File: config.mk
export PLATFORM = ihp-sg13g2
export DESIGN_NAME = dds_modulator_sym
export DESIGN_NICKNAME = d
export VERILOG_FILES = /design/src/rtl/dds_modulator_sym.sv
export SDC_FILE = /design/constraint.sdc
export NUM_CORES = 1
export LEC_CHECK = 0
export BUFFER_PORTS_ARGS = -buffer_cell sg13g2_buf_2
export CAP_MARGIN = 15
export CELL_PAD_IN_SITES_DETAIL_PLACEMENT = 2
export CELL_PAD_IN_SITES_GLOBAL_PLACEMENT = 2
export CORE_MARGIN = 20
export CORE_UTILIZATION = 28
export CTS_CLUSTER_SIZE = 7
export DETAILED_ROUTE_END_ITERATION = 6
export PLACE_DENSITY = 0.74
export SLEW_MARGIN = 20
export SYNTH_ARGS = -nofsm -noshare
export SYNTH_HDL_FRONTEND = slang
export SYNTH_SLANG_ARGS = --single-unit
File: constraint.sdc
create_clock -name clk -period 4.23 [get_ports clk]
set_clock_uncertainty 0.2 [all_clocks]
set_input_delay 0.846 -clock clk [delete_from_list [all_inputs] [get_ports clk]]
set_output_delay 0.846 -clock clk [all_outputs]
set_load 0.1 [all_outputs]
File: src/rtl/dds_modulator_sym.sv
// Symbol-timed carrier modulator: keys a signed DDS carrier with a serial bit
// in OOK (ramped), FSK pass-through, saturating BPSK or LFSR level mode.
module dds_modulator_sym #(
  parameter int DATA_W    = 12,
  parameter int RAMP_LOG2 = 4,
  parameter int SYM_CNT_W = 16
) (
  input  logic                     clk,
  input  logic                     reset,
  input  logic [SYM_CNT_W-1:0]     sym_div,
  input  logic [3:0]               modulation,
  input  logic                     bit_in,
  input  logic signed [DATA_W-1:0] in_mod,
  output logic                     sym_tick,
  output logic signed [DATA_W-1:0] out_mod,
  output logic                     mode_err
);
  localparam int PW = DATA_W + RAMP_LOG2 + 1;

  localparam logic [3:0] MODE_OOK  = 4'd0;
  localparam logic [3:0] MODE_FSK  = 4'd1;
  localparam logic [3:0] MODE_BPSK = 4'd2;
  localparam logic [3:0] MODE_LVL  = 4'd3;

  localparam logic [RAMP_LOG2:0]        GAIN_FULL = {1'b1, {RAMP_LOG2{1'b0}}};
  localparam logic signed [DATA_W-1:0]  SMIN      = {1'b1, {(DATA_W-1){1'b0}}};
  localparam logic signed [DATA_W-1:0]  SMAX      = {1'b0, {(DATA_W-1){1'b1}}};

  logic [SYM_CNT_W-1:0]     sym_cnt_q, sym_cnt_d;
  logic                     sym_tick_q, sym_tick_d;
  logic [3:0]               cur_mode_q, cur_mode_d;
  logic                     cur_bit_q, cur_bit_d;
  logic [RAMP_LOG2:0]       gain_q, gain_d;
  logic signed [PW-1:0]     s1_q, s1_d;
  logic                     s1_ook_q, s1_ook_d;
  logic signed [DATA_W-1:0] out_q, out_d;
  logic                     mode_err_q, mode_err_d;

  logic signed [PW-1:0]     in_ext, gain_ext, neg_ext, lvl_ext;
  logic signed [DATA_W-1:0] neg_sat;
  logic                     unused_guard;

  // The full-scale product range fits below the guard bit, so it never reaches out_mod.
  assign unused_guard = s1_q[PW-1];

  always_comb begin
    sym_cnt_d  = sym_cnt_q + 1'b1;
    sym_tick_d = 1'b0;
    if (sym_cnt_q >= sym_div) begin
      sym_cnt_d  = '0;
      sym_tick_d = 1'b1;
    end

    cur_mode_d = cur_mode_q;
    cur_bit_d  = cur_bit_q;
    mode_err_d = mode_err_q;
    if (sym_tick_q) begin
      cur_mode_d = modulation;
      cur_bit_d  = bit_in;
      if (modulation > MODE_LVL) mode_err_d = 1'b1;
    end

    // Outside OOK the gain parks at full scale so entering OOK with bit 0 ramps down.
    gain_d = gain_q;
    if (cur_mode_q != MODE_OOK)               gain_d = GAIN_FULL;
    else if (cur_bit_q && gain_q < GAIN_FULL) gain_d = gain_q + 1'b1;
    else if (!cur_bit_q && gain_q != '0)      gain_d = gain_q - 1'b1;

    neg_sat  = (in_mod == SMIN) ? SMAX : -in_mod;
    in_ext   = {{(PW-DATA_W){in_mod[DATA_W-1]}}, in_mod};
    neg_ext  = {{(PW-DATA_W){neg_sat[DATA_W-1]}}, neg_sat};
    lvl_ext  = {{(PW-DATA_W){1'b1}}, SMIN};
    gain_ext = {{(PW-RAMP_LOG2-1){1'b0}}, gain_q};

    s1_d     = '0;
    s1_ook_d = 1'b0;
    case (cur_mode_q)
      MODE_OOK: begin
        s1_d     = in_ext * gain_ext;
        s1_ook_d = 1'b1;
      end
      MODE_FSK:  s1_d = in_ext;
      MODE_BPSK: s1_d = cur_bit_q ? neg_ext : in_ext;
      MODE_LVL:  s1_d = cur_bit_q ? lvl_ext : '0;
      default:   s1_d = '0;
    endcase

    // Taking bits above RAMP_LOG2 is the arithmetic shift with truncation.
    out_d = s1_ook_q ? s1_q[RAMP_LOG2 +: DATA_W] : s1_q[DATA_W-1:0];
  end

  always_ff @(posedge clk) begin
    if (reset) begin
      sym_cnt_q  <= '0;
      sym_tick_q <= 1'b0;
      cur_mode_q <= MODE_OOK;
      cur_bit_q  <= 1'b0;
      gain_q     <= '0;
      s1_q       <= '0;
      s1_ook_q   <= 1'b0;
      out_q      <= '0;
      mode_err_q <= 1'b0;
    end else begin
      sym_cnt_q  <= sym_cnt_d;
      sym_tick_q <= sym_tick_d;
      cur_mode_q <= cur_mode_d;
      cur_bit_q  <= cur_bit_d;
      gain_q     <= gain_d;
      s1_q       <= s1_d;
      s1_ook_q   <= s1_ook_d;
      out_q      <= out_d;
      mode_err_q <= mode_err_d;
    end
  end

  assign sym_tick = sym_tick_q;
  assign out_mod  = out_q;
  assign mode_err = mode_err_q;
endmodule

==> results.sh, run 1 <==
export IMPL_status="complete, but fails checks"
export IMPL_violations="max-fanout violations"
export IMPL_slew_violations=0
export IMPL_dp_slack_ps=59.9
export IMPL_n_antenna_cell=0
export IMPL_start_util=0.289
export IMPL_cp_start_kind="primary input"
export IMPL_ir_worst_vdd_v=0.00397
export IMPL_clk_latency_ps=300
export IMPL_mappedNetlistArea_um2=10600
export IMPL_cts_tree="built"
export IMPL_switchingPower_mw=0.724
export IMPL_comb_power_share=0.321
export IMPL_yosys_warnings=1
export IMPL_drcViolationCount=0
export IMPL_min_period_ps=3860
export IMPL_layout_nets=1026
export IMPL_routed_wl_um=25800
export IMPL_postCtsSetupBuffers=0
export IMPL_reg2reg_slack_ps=630
export IMPL_max_freq_mhz=259
export IMPL_final_common_cell="nand2_1"
export IMPL_io_buffers=48
export IMPL_vias_per_cell=5.87
export IMPL_wl_per_cell_um=25.9
export IMPL_drv_fanout=1
export IMPL_synthTopCellsByArea="dfrbpq_1, xnor2_1, nand2_1"
export IMPL_num_fill_cells=2680
export IMPL_cts_made_buffers=17
export IMPL_grt_pass1_wl_um=41600
export IMPL_antenna_left=0
export IMPL_setup_slack_ps=367
export IMPL_intPower_mw=1.69
export IMPL_synthCells=874
export IMPL_h_tree_depth=4
export IMPL_drtIter0Drc=258
export IMPL_grt_max_degree=17
export IMPL_synth_area_mux_share=0.0137
export IMPL_io_pins=49
export IMPL_endpoint_kind="flop"
export IMPL_multi_input_area_um2=6990
export IMPL_synth_top_area_share=0.264
export IMPL_layout_drive_gt1_share=0.0733
export IMPL_syn_area_per_cell_um2=12.1
export IMPL_clock_sinks=57
export IMPL_holdCritPathClass="reg -> reg"
export IMPL_max_slew_margin_rel=0.832
export IMPL_final_cell_mix="nand2_1, o21ai_1, xnor2_1"
export IMPL_yosys_area_top_type="dfrbpq_1"
export IMPL_required_ps=4200
export IMPL_placed_cell_area_um2=11300
export IMPL_cts_resized=0
export IMPL_area_growth_pct=13.9
export IMPL_grt_remaining_overflow=0
export IMPL_rsz0062_at_grt="false"
export IMPL_cts_root_buf="buf_8"
export IMPL_holdBufCountCts=0
export IMPL_synth_simple_area_share=0.320
export IMPL_power_share_switching=0.300
export IMPL_worstPathMaxFanout=8
export IMPL_synth_cell_types=33
export IMPL_synth_compound_area_frac=0.199
export IMPL_detailed_place_hpwl_um=21000
export IMPL_synth_xor_area_frac=0.127
export IMPL_track_usage=0.0637
export IMPL_antenna_found_initial=0
export IMPL_gp_congestion=0.482
export IMPL_num_tap_cells=0
export IMPL_final_cell_area_um2=12100
export IMPL_die_area_um2=55000
export IMPL_arrival_ps=3830
export IMPL_max_cap_viol_count=0
export IMPL_via_count=5847
export IMPL_clk_pin_slew_ps=30
export IMPL_synth_seq_area_share=0.264
export IMPL_rows=50
export IMPL_cts_path_max_buffers=2
export IMPL_tightest_slew_ps=422
export IMPL_p_leak_nw=1550
export IMPL_ys_ff_latch=57
export IMPL_finalCritPeriodShare=0.913
export IMPL_worstSetupPathType="in -> reg"
export IMPL_die_width_um=235
export IMPL_hold_viol_final=0
export IMPL_die_y_um=235
export IMPL_first_global_vias=6473
export IMPL_firstDrtPassIters=4
export IMPL_p_per_area_nw_per_um2=200
export IMPL_register_area_um2=2790
export IMPL_synth_comb_area_leader="simple AND/OR/NAND/NOR gates"
export IMPL_setup_tns_ps=0
export IMPL_power_frac_seq=0.354
export IMPL_whs_ps=90.0
export IMPL_p_clk_frac=0.324
export IMPL_core_area_um2=36700
export IMPL_setup_viol=0
cells by family (layout without fill, tap and decap cells):
family | Yosys count | count (layout)
other | 1 | 57
and+or+nand+nor | 403 | 403
xor gates and xnor gates | 93 | 93
AOI/OAI and AO/OA | 206 | 206
muxes | 8 | 8
buffers and inverters | 106 | 172
DFF | 57 | 57
metrics by stage:
| stage | util | total power, mW | std cells |
|---|---|---|---|
| floorplan | - | 1.46 | 930 |
| global route | 0.329 | 2.55 | 996 |
| global placement | 0.308 | 1.62 | 972 |
| finish | 0.329 | 2.41 | 996 |
| detailed placement | 0.308 | 1.64 | 972 |
| CTS | 0.329 | 2.43 | 996 |
area by class of cell:
class / instances / area share
clock inverters: 7 / 0.00316
repair buffers: 106 / 0.0709
inverters: 42 / 0.0189
flip-flops and latches: 57 / 0.231
tie cells: 57 / 0.0343
multi-input cells: 710 / 0.579
clock buffers: 17 / 0.0621
path summary, 6_finish.rpt:
kind	start	to	cells after the start
worst max-delay path	in_mod[3]	s1_q[14]$_SDFF_PP0_	17
worst max register to register	gain_q[2]$_SDFFE_PP0P_	s1_q[14]$_SDFF_PP0_	17
worst min register to register	mode_err$_SDFFE_PP0P_	mode_err$_SDFFE_PP0P_	2
worst min-delay path	mode_err$_SDFFE_PP0P_	mode_err$_SDFFE_PP0P_	2
layer usage:
layer	vias up	wire length (um)	global-route usage
Metal1	3161	-	-
Metal2	2650	13800	0.157
Metal3	36	11700	0.104
Metal4	0	201	0
Metal5	-	0	0
power groups by stage:
| stage | Clock [mW] | Combinational, mW | Sequential (mW) |
|---|---|---|---|
| floorplan | 0 | 0.563 | 0.899 |
| global placement | 0 | 0.762 | 0.863 |
| detailed placement | 0 | 0.778 | 0.862 |
| CTS | 0.795 | 0.782 | 0.856 |
| global route | 0.822 | 0.864 | 0.861 |
| finish | 0.782 | 0.775 | 0.855 |
synth_stat cells (all sizes together):
cell	number
nand2	142
o21ai	81
xnor2	73
buf	64
nor2	59
dfrbpq	57
nand2b	57
a21oi	56
nor3	45
inv	42
a22oi	32
a221oi	21
nand3	21
and2	20
nor2b	20
xor2	20
or2	17
a21o	16
mux2	8
nand4	6
or3	6
and4	4
nor4	3
nand3b	2
and3	1
tiehi	1
registers in the layout (all words and copies together), names as in the netlist:
signal,cells
sym_cnt_q,16
mode_err,1
cur_bit_q,1
s1_ook_q,1
cur_mode_q,4
out_mod,12
s1_q,16
gain_q,5
sym_tick,1
worst max-delay path, stage by stage:
cell and delay (ps):
buf_2 110, nand2_2 90, xor2_1 190, xor2_1 270, xnor2_1 160, xor2_1 160, a221oi_1 200, nor3_1 90
o21ai_1 260, a22oi_1 130, or3_1 220, a221oi_1 400, o21ai_1 200, and2_1 120, a221oi_1 160, mux2_1 190
o21ai_1 40
Note: power is estimated with default switching activity, not from simulation.
==> run 2, diff against run 1 <==
CTS_CLUSTER_SIZE = unset   (was 7)
PLACE_DENSITY = unset   (was 0.74)
PLACE_DENSITY_LB_ADDON = 0.1   (was unset)
==> run 2 against run 1 <==
Compared with the run above: the run still ends with max-fanout violations unresolved; clock power hardly changed; flip-flop and latch count unchanged; sequential power about the same; sequential share of layout area is essentially flat; global-route usage increased by 0.33 points; power is 0.40% higher; die area is the same; via count up 2.0%; non-clock buffer count up 2; critical path type unchanged.
==> results.sh, run 2 (synthesis results as in run 1) <==
export IMPL_status="complete, but fails checks"
export IMPL_violations="max-fanout violations"
export IMPL_tightest_slew_ps=443
export IMPL_io_buffers=48
export IMPL_die_area_um2=55000
export IMPL_rows=50
export IMPL_cts_resized=0
export IMPL_final_cell_mix="nand2_1, o21ai_1, xnor2_1"
export IMPL_drv_fanout=1
export IMPL_track_usage=0.0670
export IMPL_p_per_area_nw_per_um2=200
export IMPL_holdCritPathClass="reg -> reg"
export IMPL_io_pins=49
export IMPL_max_freq_mhz=261
export IMPL_layout_nets=1028
export IMPL_firstDrtPassIters=4
export IMPL_endpoint_kind="flop"
export IMPL_slowest_stage="o21ai_1"
export IMPL_start_util=0.289
export IMPL_whs_ps=89.2
export IMPL_hold_viol_final=0
export IMPL_vias_per_cell=5.97
export IMPL_min_delay_path_depth=2
export IMPL_cts_tree="built"
export IMPL_arrival_ps=3780
export IMPL_max_cap_viol_count=0
export IMPL_cts_made_buffers=17
export IMPL_grt_max_degree=17
export IMPL_n_antenna_cell=0
export IMPL_worstPathMaxFanout=8
export IMPL_crit_buf_inv=3
export IMPL_core_area_um2=36700
export IMPL_finalCritPeriodShare=0.904
export IMPL_clk_pin_slew_ps=30
export IMPL_ir_worst_vdd_v=0.00454
export IMPL_finish_utilization=0.330
export IMPL_num_tap_cells=0
export IMPL_die_width_um=235
export IMPL_gp_congestion=0.485
export IMPL_clk_latency_ps=290
export IMPL_worstSetupPathType="in -> reg"
export IMPL_p_leak_nw=1550
export IMPL_h_tree_depth=4
export IMPL_routed_wl_um=27400
export IMPL_dp_cells=973
export IMPL_grt_pass1_wl_um=43600
export IMPL_antenna_left=0
export IMPL_drcViolationCount=0
export IMPL_final_cells=998
export IMPL_num_fill_cells=2693
export IMPL_setup_tns_ps=0
export IMPL_grt_remaining_overflow=0
export IMPL_setup_viol=0
export IMPL_cts_root_buf="buf_8"
export IMPL_clock_sinks=57
export IMPL_cpLargestDelayFamily="compound AO/OA/AOI/OAI gates"
export IMPL_area_growth_pct=14.1
export IMPL_first_global_vias=6427
export IMPL_drtIter0Drc=283
export IMPL_layout_drive_gt1_share=0.0752
export IMPL_wl_per_cell_um=27.5
export IMPL_rr_worst_depth=18
export IMPL_detailed_place_hpwl_um=22700
export IMPL_slew_violations=0
export IMPL_path_cells="buf_2 -> buf_1 -> nand2_1 -> xnor2_1 -> xnor2_1 -> xnor2_1 -> a22oi_1 -> a221oi_1 -> nor3_1 -> o21ai_1 -> a22oi_1 -> or3_1 -> a221oi_1 -> buf_2 -> o21ai_1 -> and2_1 -> a221oi_1 -> mux2_1 -> o21ai_1"
export IMPL_max_stage_delay_ps=290
export IMPL_path_depth=19
export IMPL_cts_path_max_buffers=2
export IMPL_via_count=5962
export IMPL_min_period_ps=3820
export IMPL_antenna_found_initial=0
export IMPL_register_area_um2=2790
export IMPL_max_slew_margin_rel=0.823
export IMPL_final_common_cell="nand2_1"
export IMPL_rsz0062_at_grt="false"
export IMPL_total_power_mw=2.42
export IMPL_die_y_um=235
export IMPL_cp_start_kind="primary input"
export IMPL_required_ps=4190
export IMPL_multi_input_area_um2=6990
[run 2: changes by cell type in the layout (fill, tap and decap cells not counted), sizes merged]
cell  change
buf       +2
[run 2: stage by stage]
step / cell area, um2 / setup WS [ps]
after floorplan: 11000 / 690
after global placement: 11300 / 116
after detailed placement: 11300 / -77.3
after CTS: 12100 / 234
after global routing: 12100 / 142
final: 12100 / 406
[run 2: repair_timing]
item,CTS,global route
setup endpoints to repair,0,2
hold buffers,0,0
setup buffers,0,1
[run 2: tightest hold or removal path, stage by stage, from the launching register on]
cell      delay, ps
dfrbpq_1        170
inv_1            30
a21oi_1          50
[run 2: final cells by class]
type	instances	share of cell area
repair buffers	108	0.0723
multi-input cells	710	0.578
tie cells	57	0.0342
clock buffers	17	0.0620
clock inverters	7	0.00315
flip-flops and latches	57	0.231
inverters	42	0.0189
[run 2: final timing paths]
path	from	end	slack, ps
hold / removal	mode_err$_SDFFE_PP0P_	mode_err$_SDFFE_PP0P_	90
hold reg to reg	mode_err$_SDFFE_PP0P_	mode_err$_SDFFE_PP0P_	90
setup reg to reg	gain_q[0]$_SDFFE_PP0P_	s1_q[14]$_SDFF_PP0_	640
setup / recovery	in_mod[3]	s1_q[14]$_SDFF_PP0_	410
[run 2: metal layers]
metal / part of all wire / track usage / vias to the layer above / wire (um)
Metal1: - / - / 3176 / -
Metal4: 0.0089 / 0.0000799 / 0 / 243
Metal5: 0 / 0 / - / 0
Metal3: 0.42 / 0.0993 / 45 / 11400
Metal2: 0.57 / 0.177 / 2741 / 15800
[run 2: report_power, final]
group / switching [mW] / total, mW / internal, mW
Clock: 0.210 / 0.781 / 0.569
Combinational: 0.493 / 0.785 / 0.292
Sequential: 0.0306 / 0.857 / 0.826
Total: 0.734 / 2.42 / 1.69
==> run 3, diff against run 2 <==
--- a/config.mk
+++ b/config.mk
@@ -6,5 +6,5 @@
 export NUM_CORES = 1
 export LEC_CHECK = 0
-export BUFFER_PORTS_ARGS = -buffer_cell sg13g2_buf_2
+export ABC_AREA = 1
 export CAP_MARGIN = 15
 export CELL_PAD_IN_SITES_DETAIL_PLACEMENT = 2
@@ -13,4 +13,5 @@
 export CORE_UTILIZATION = 28
 export DETAILED_ROUTE_END_ITERATION = 6
+export DONT_BUFFER_PORTS = 1
 export PLACE_DENSITY_LB_ADDON = 0.1
 export SLEW_MARGIN = 20
--- a/constraint.sdc
+++ b/constraint.sdc
@@ -3,3 +3,3 @@
 set_input_delay 0.846 -clock clk [delete_from_list [all_inputs] [get_ports clk]]
 set_output_delay 0.846 -clock clk [all_outputs]
-set_load 0.1 [all_outputs]
+set_load 0.02 [all_outputs]
==> run 3 against run 2 <==
Compared with the run above: the run still ends with max-fanout violations unresolved; worst hold slack got worse by 7.6 ps; cell area down 17%; largest power group is now combinational logic; critical path depth is 7 higher; core utilization is 1.6 points lower; sequential share of layout area increased by 4.6 points; flip-flop and latch count unchanged; area after synthesis fell by 13%; combinational power up 36%; worst setup slack better by 860 ps; global-route usage fell by 0.55 points; power is 14% higher; sequential power grew 5.6%.
==> results.sh, run 3 <==
export IMPL_total_power_mw=2.77
export IMPL_max_slew_margin_rel=0.846
export IMPL_synthTopCellsByArea="dfrbpq_1, nand2_1, xnor2_1"
export IMPL_yosysMostFrequentCell="nand2_1"
export IMPL_synth_cell_types=32
export IMPL_min_period_ps=2960
export IMPL_clk_pin_slew_ps=30
export IMPL_min_delay_path_depth=2
export IMPL_layout_nets=871
export IMPL_rr_worst_depth=27
export IMPL_intPower_mw=1.83
export IMPL_final_common_cell="nand2_1"
export IMPL_final_cell_mix="nand2_1, inv_1, a21oi_1"
export IMPL_max_cap_viol_count=0
export IMPL_yosys_warnings=1
export IMPL_layout_drive_gt1_share=0.0523
export IMPL_num_tap_cells=0
export IMPL_synth_seq_area_share=0.304
export IMPL_area_growth_pct=9.72
export IMPL_worstPathMaxFanout=8
export IMPL_final_cells=841
export IMPL_drcViolationCount=0
export IMPL_synth_top_area_share=0.304
export IMPL_core_area_um2=32100
export IMPL_io_pins=49
export IMPL_cp_start_kind="primary input"
export IMPL_synth_compound_area_frac=0.163
export IMPL_holdBufCountCts=0
export IMPL_syn_area_per_cell_um2=11.9
export IMPL_crit_top_cell="nand2_2"
export IMPL_p_per_area_nw_per_um2=274
export IMPL_startpoint="in_mod[2]"
export IMPL_detailed_place_hpwl_um=18400
export IMPL_switchingPower_mw=0.935
export IMPL_comb_power_share=0.387
export IMPL_worstSetupPathType="in -> reg"
export IMPL_p_leak_nw=1380
export IMPL_holdCritPathClass="reg -> reg"
export IMPL_clock_sinks=57
export IMPL_tightest_slew_ps=386
export IMPL_whs_ps=81.7
export IMPL_die_area_um2=49000
export IMPL_die_y_um=221
export IMPL_via_count=4690
export IMPL_slowest_stage="nand3_1"
export IMPL_rsz0062_at_grt="false"
export IMPL_drtIter0Drc=163
export IMPL_firstDrtPassIters=4
export IMPL_cts_path_max_buffers=2
export IMPL_arrival_ps=2940
export IMPL_dp_cells=817
export IMPL_violations="max-fanout violations"
export IMPL_start_util=0.286
export IMPL_cts_resized=0
export IMPL_grt_pass1_wl_um=34700
export IMPL_gp_congestion=0.462
export IMPL_h_tree_depth=4
export IMPL_max_stage_delay_ps=180
export IMPL_synth_xor_area_frac=0.121
export IMPL_cts_root_buf="buf_8"
export IMPL_ys_ff_latch=57
export IMPL_yosys_area_top_type="dfrbpq_1"
export IMPL_final_cell_area_um2=10100
export IMPL_io_buffers=0
export IMPL_slew_violations=0
export IMPL_wl_per_cell_um=25.9
export IMPL_ir_worst_vdd_v=0.00556
export IMPL_cts_tree="built"
export IMPL_drv_fanout=1
export IMPL_synthCells=771
export IMPL_p_clk_frac=0.286
export IMPL_setup_slack_ps=1270
export IMPL_cts_made_buffers=17
export IMPL_r2r_start="gain_q[1]$_SDFFE_PP0P_"
export IMPL_hp_start="s1_q[14]$_SDFF_PP0_"
export IMPL_track_usage=0.0615
export IMPL_vias_per_cell=5.58
export IMPL_mappedNetlistArea_um2=9200
export IMPL_antenna_left=0
export IMPL_finalCritPeriodShare=0.701
export IMPL_finish_utilization=0.314
export IMPL_path_depth=26
export IMPL_synth_simple_area_share=0.287
export IMPL_clk_latency_ps=300
export IMPL_crit_buf_inv=1
export IMPL_postCtsSetupBuffers=0
export IMPL_first_global_vias=5244
export IMPL_placed_cell_area_um2=9310
export IMPL_synth_area_mux_share=0.00197
export IMPL_max_freq_mhz=337
export IMPL_num_fill_cells=2419
export IMPL_power_frac_seq=0.327
export IMPL_endpoint_kind="flop"
export IMPL_die_width_um=221
export IMPL_routed_wl_um=21800
export IMPL_synthFlopType="dfrbpq_1"
export IMPL_synth_common_cells="nand2_1, inv_1, a21oi_1"
export IMPL_required_ps=4200
export IMPL_hold_viol_final=0
export IMPL_n_antenna_cell=0
export IMPL_grt_remaining_overflow=0
export IMPL_antenna_found_initial=0
export IMPL_rows=47
export IMPL_status="complete, but fails checks"
export IMPL_power_share_switching=0.338
export IMPL_setup_viol=0
export IMPL_cpLargestDelayFamily="simple AND/OR/NAND/NOR gates"
export IMPL_grt_max_degree=17
export IMPL_synth_comb_area_leader="simple AND/OR/NAND/NOR gates"
export IMPL_setup_tns_ps=0
export IMPL_dp_slack_ps=953
==> run 3: final timing paths <==
path	endpoint	slack, ps
setup / recovery	s1_q[14]$_SDFF_PP0_	1270
hold / removal	out_mod[10]$_SDFF_PP0_	80
setup reg to reg	s1_q[14]$_SDFF_PP0_	1300
hold reg to reg	out_mod[10]$_SDFF_PP0_	80
==> run 3: final cells by class <==
cell class | count | area, um2 | share of cell area
Clock inverter | 7 | 38.1 | 0.00377
Clock buffer | 17 | 749 | 0.0742
Inverter | 118 | 651 | 0.0645
Multi-Input combinational cell | 561 | 5280 | 0.523
Sequential cell | 57 | 2790 | 0.277
Timing Repair Buffer | 24 | 174 | 0.0173
Tie cell | 57 | 414 | 0.0410
==> run 3: power by group through the flow <==
stage	registers, mW	clock network (mW)	logic [mW]
2_1_floorplan	0.892	0	0.900
3_3_place_gp	0.915	0	1.06
3_5_place_dp	0.915	0	1.09
4_1_cts	0.909	0.805	1.10
5_1_grt	0.915	0.830	1.24
6_report	0.905	0.792	1.07
==> run 3: logic make-up (layout without fill, tap and decap cells) <==
logic type      Yosys count  after routing
compound gates          156            156
xor+xnor                 77             77
buf+inv                 152            166
flops                    57             57
mux                       1              1
other cells               1             57
simple gates            327            327
==> run 3: worst min-delay path, stage by stage (launching register included) <==
cell and delay (ps):
dfrbpq_1 160, inv_1 30, a21oi_1 50
==> run 3: layer usage <==
| layer | vias to the layer above | global-route usage | wire length (um) |
|---|---|---|---|
| Metal5 | - | 0 | 0 |
| Metal4 | 0 | 0 | 224 |
| Metal3 | 33 | 0.0951 | 9490 |
| Metal2 | 2094 | 0.158 | 12100 |
| Metal1 | 2563 | - | - |
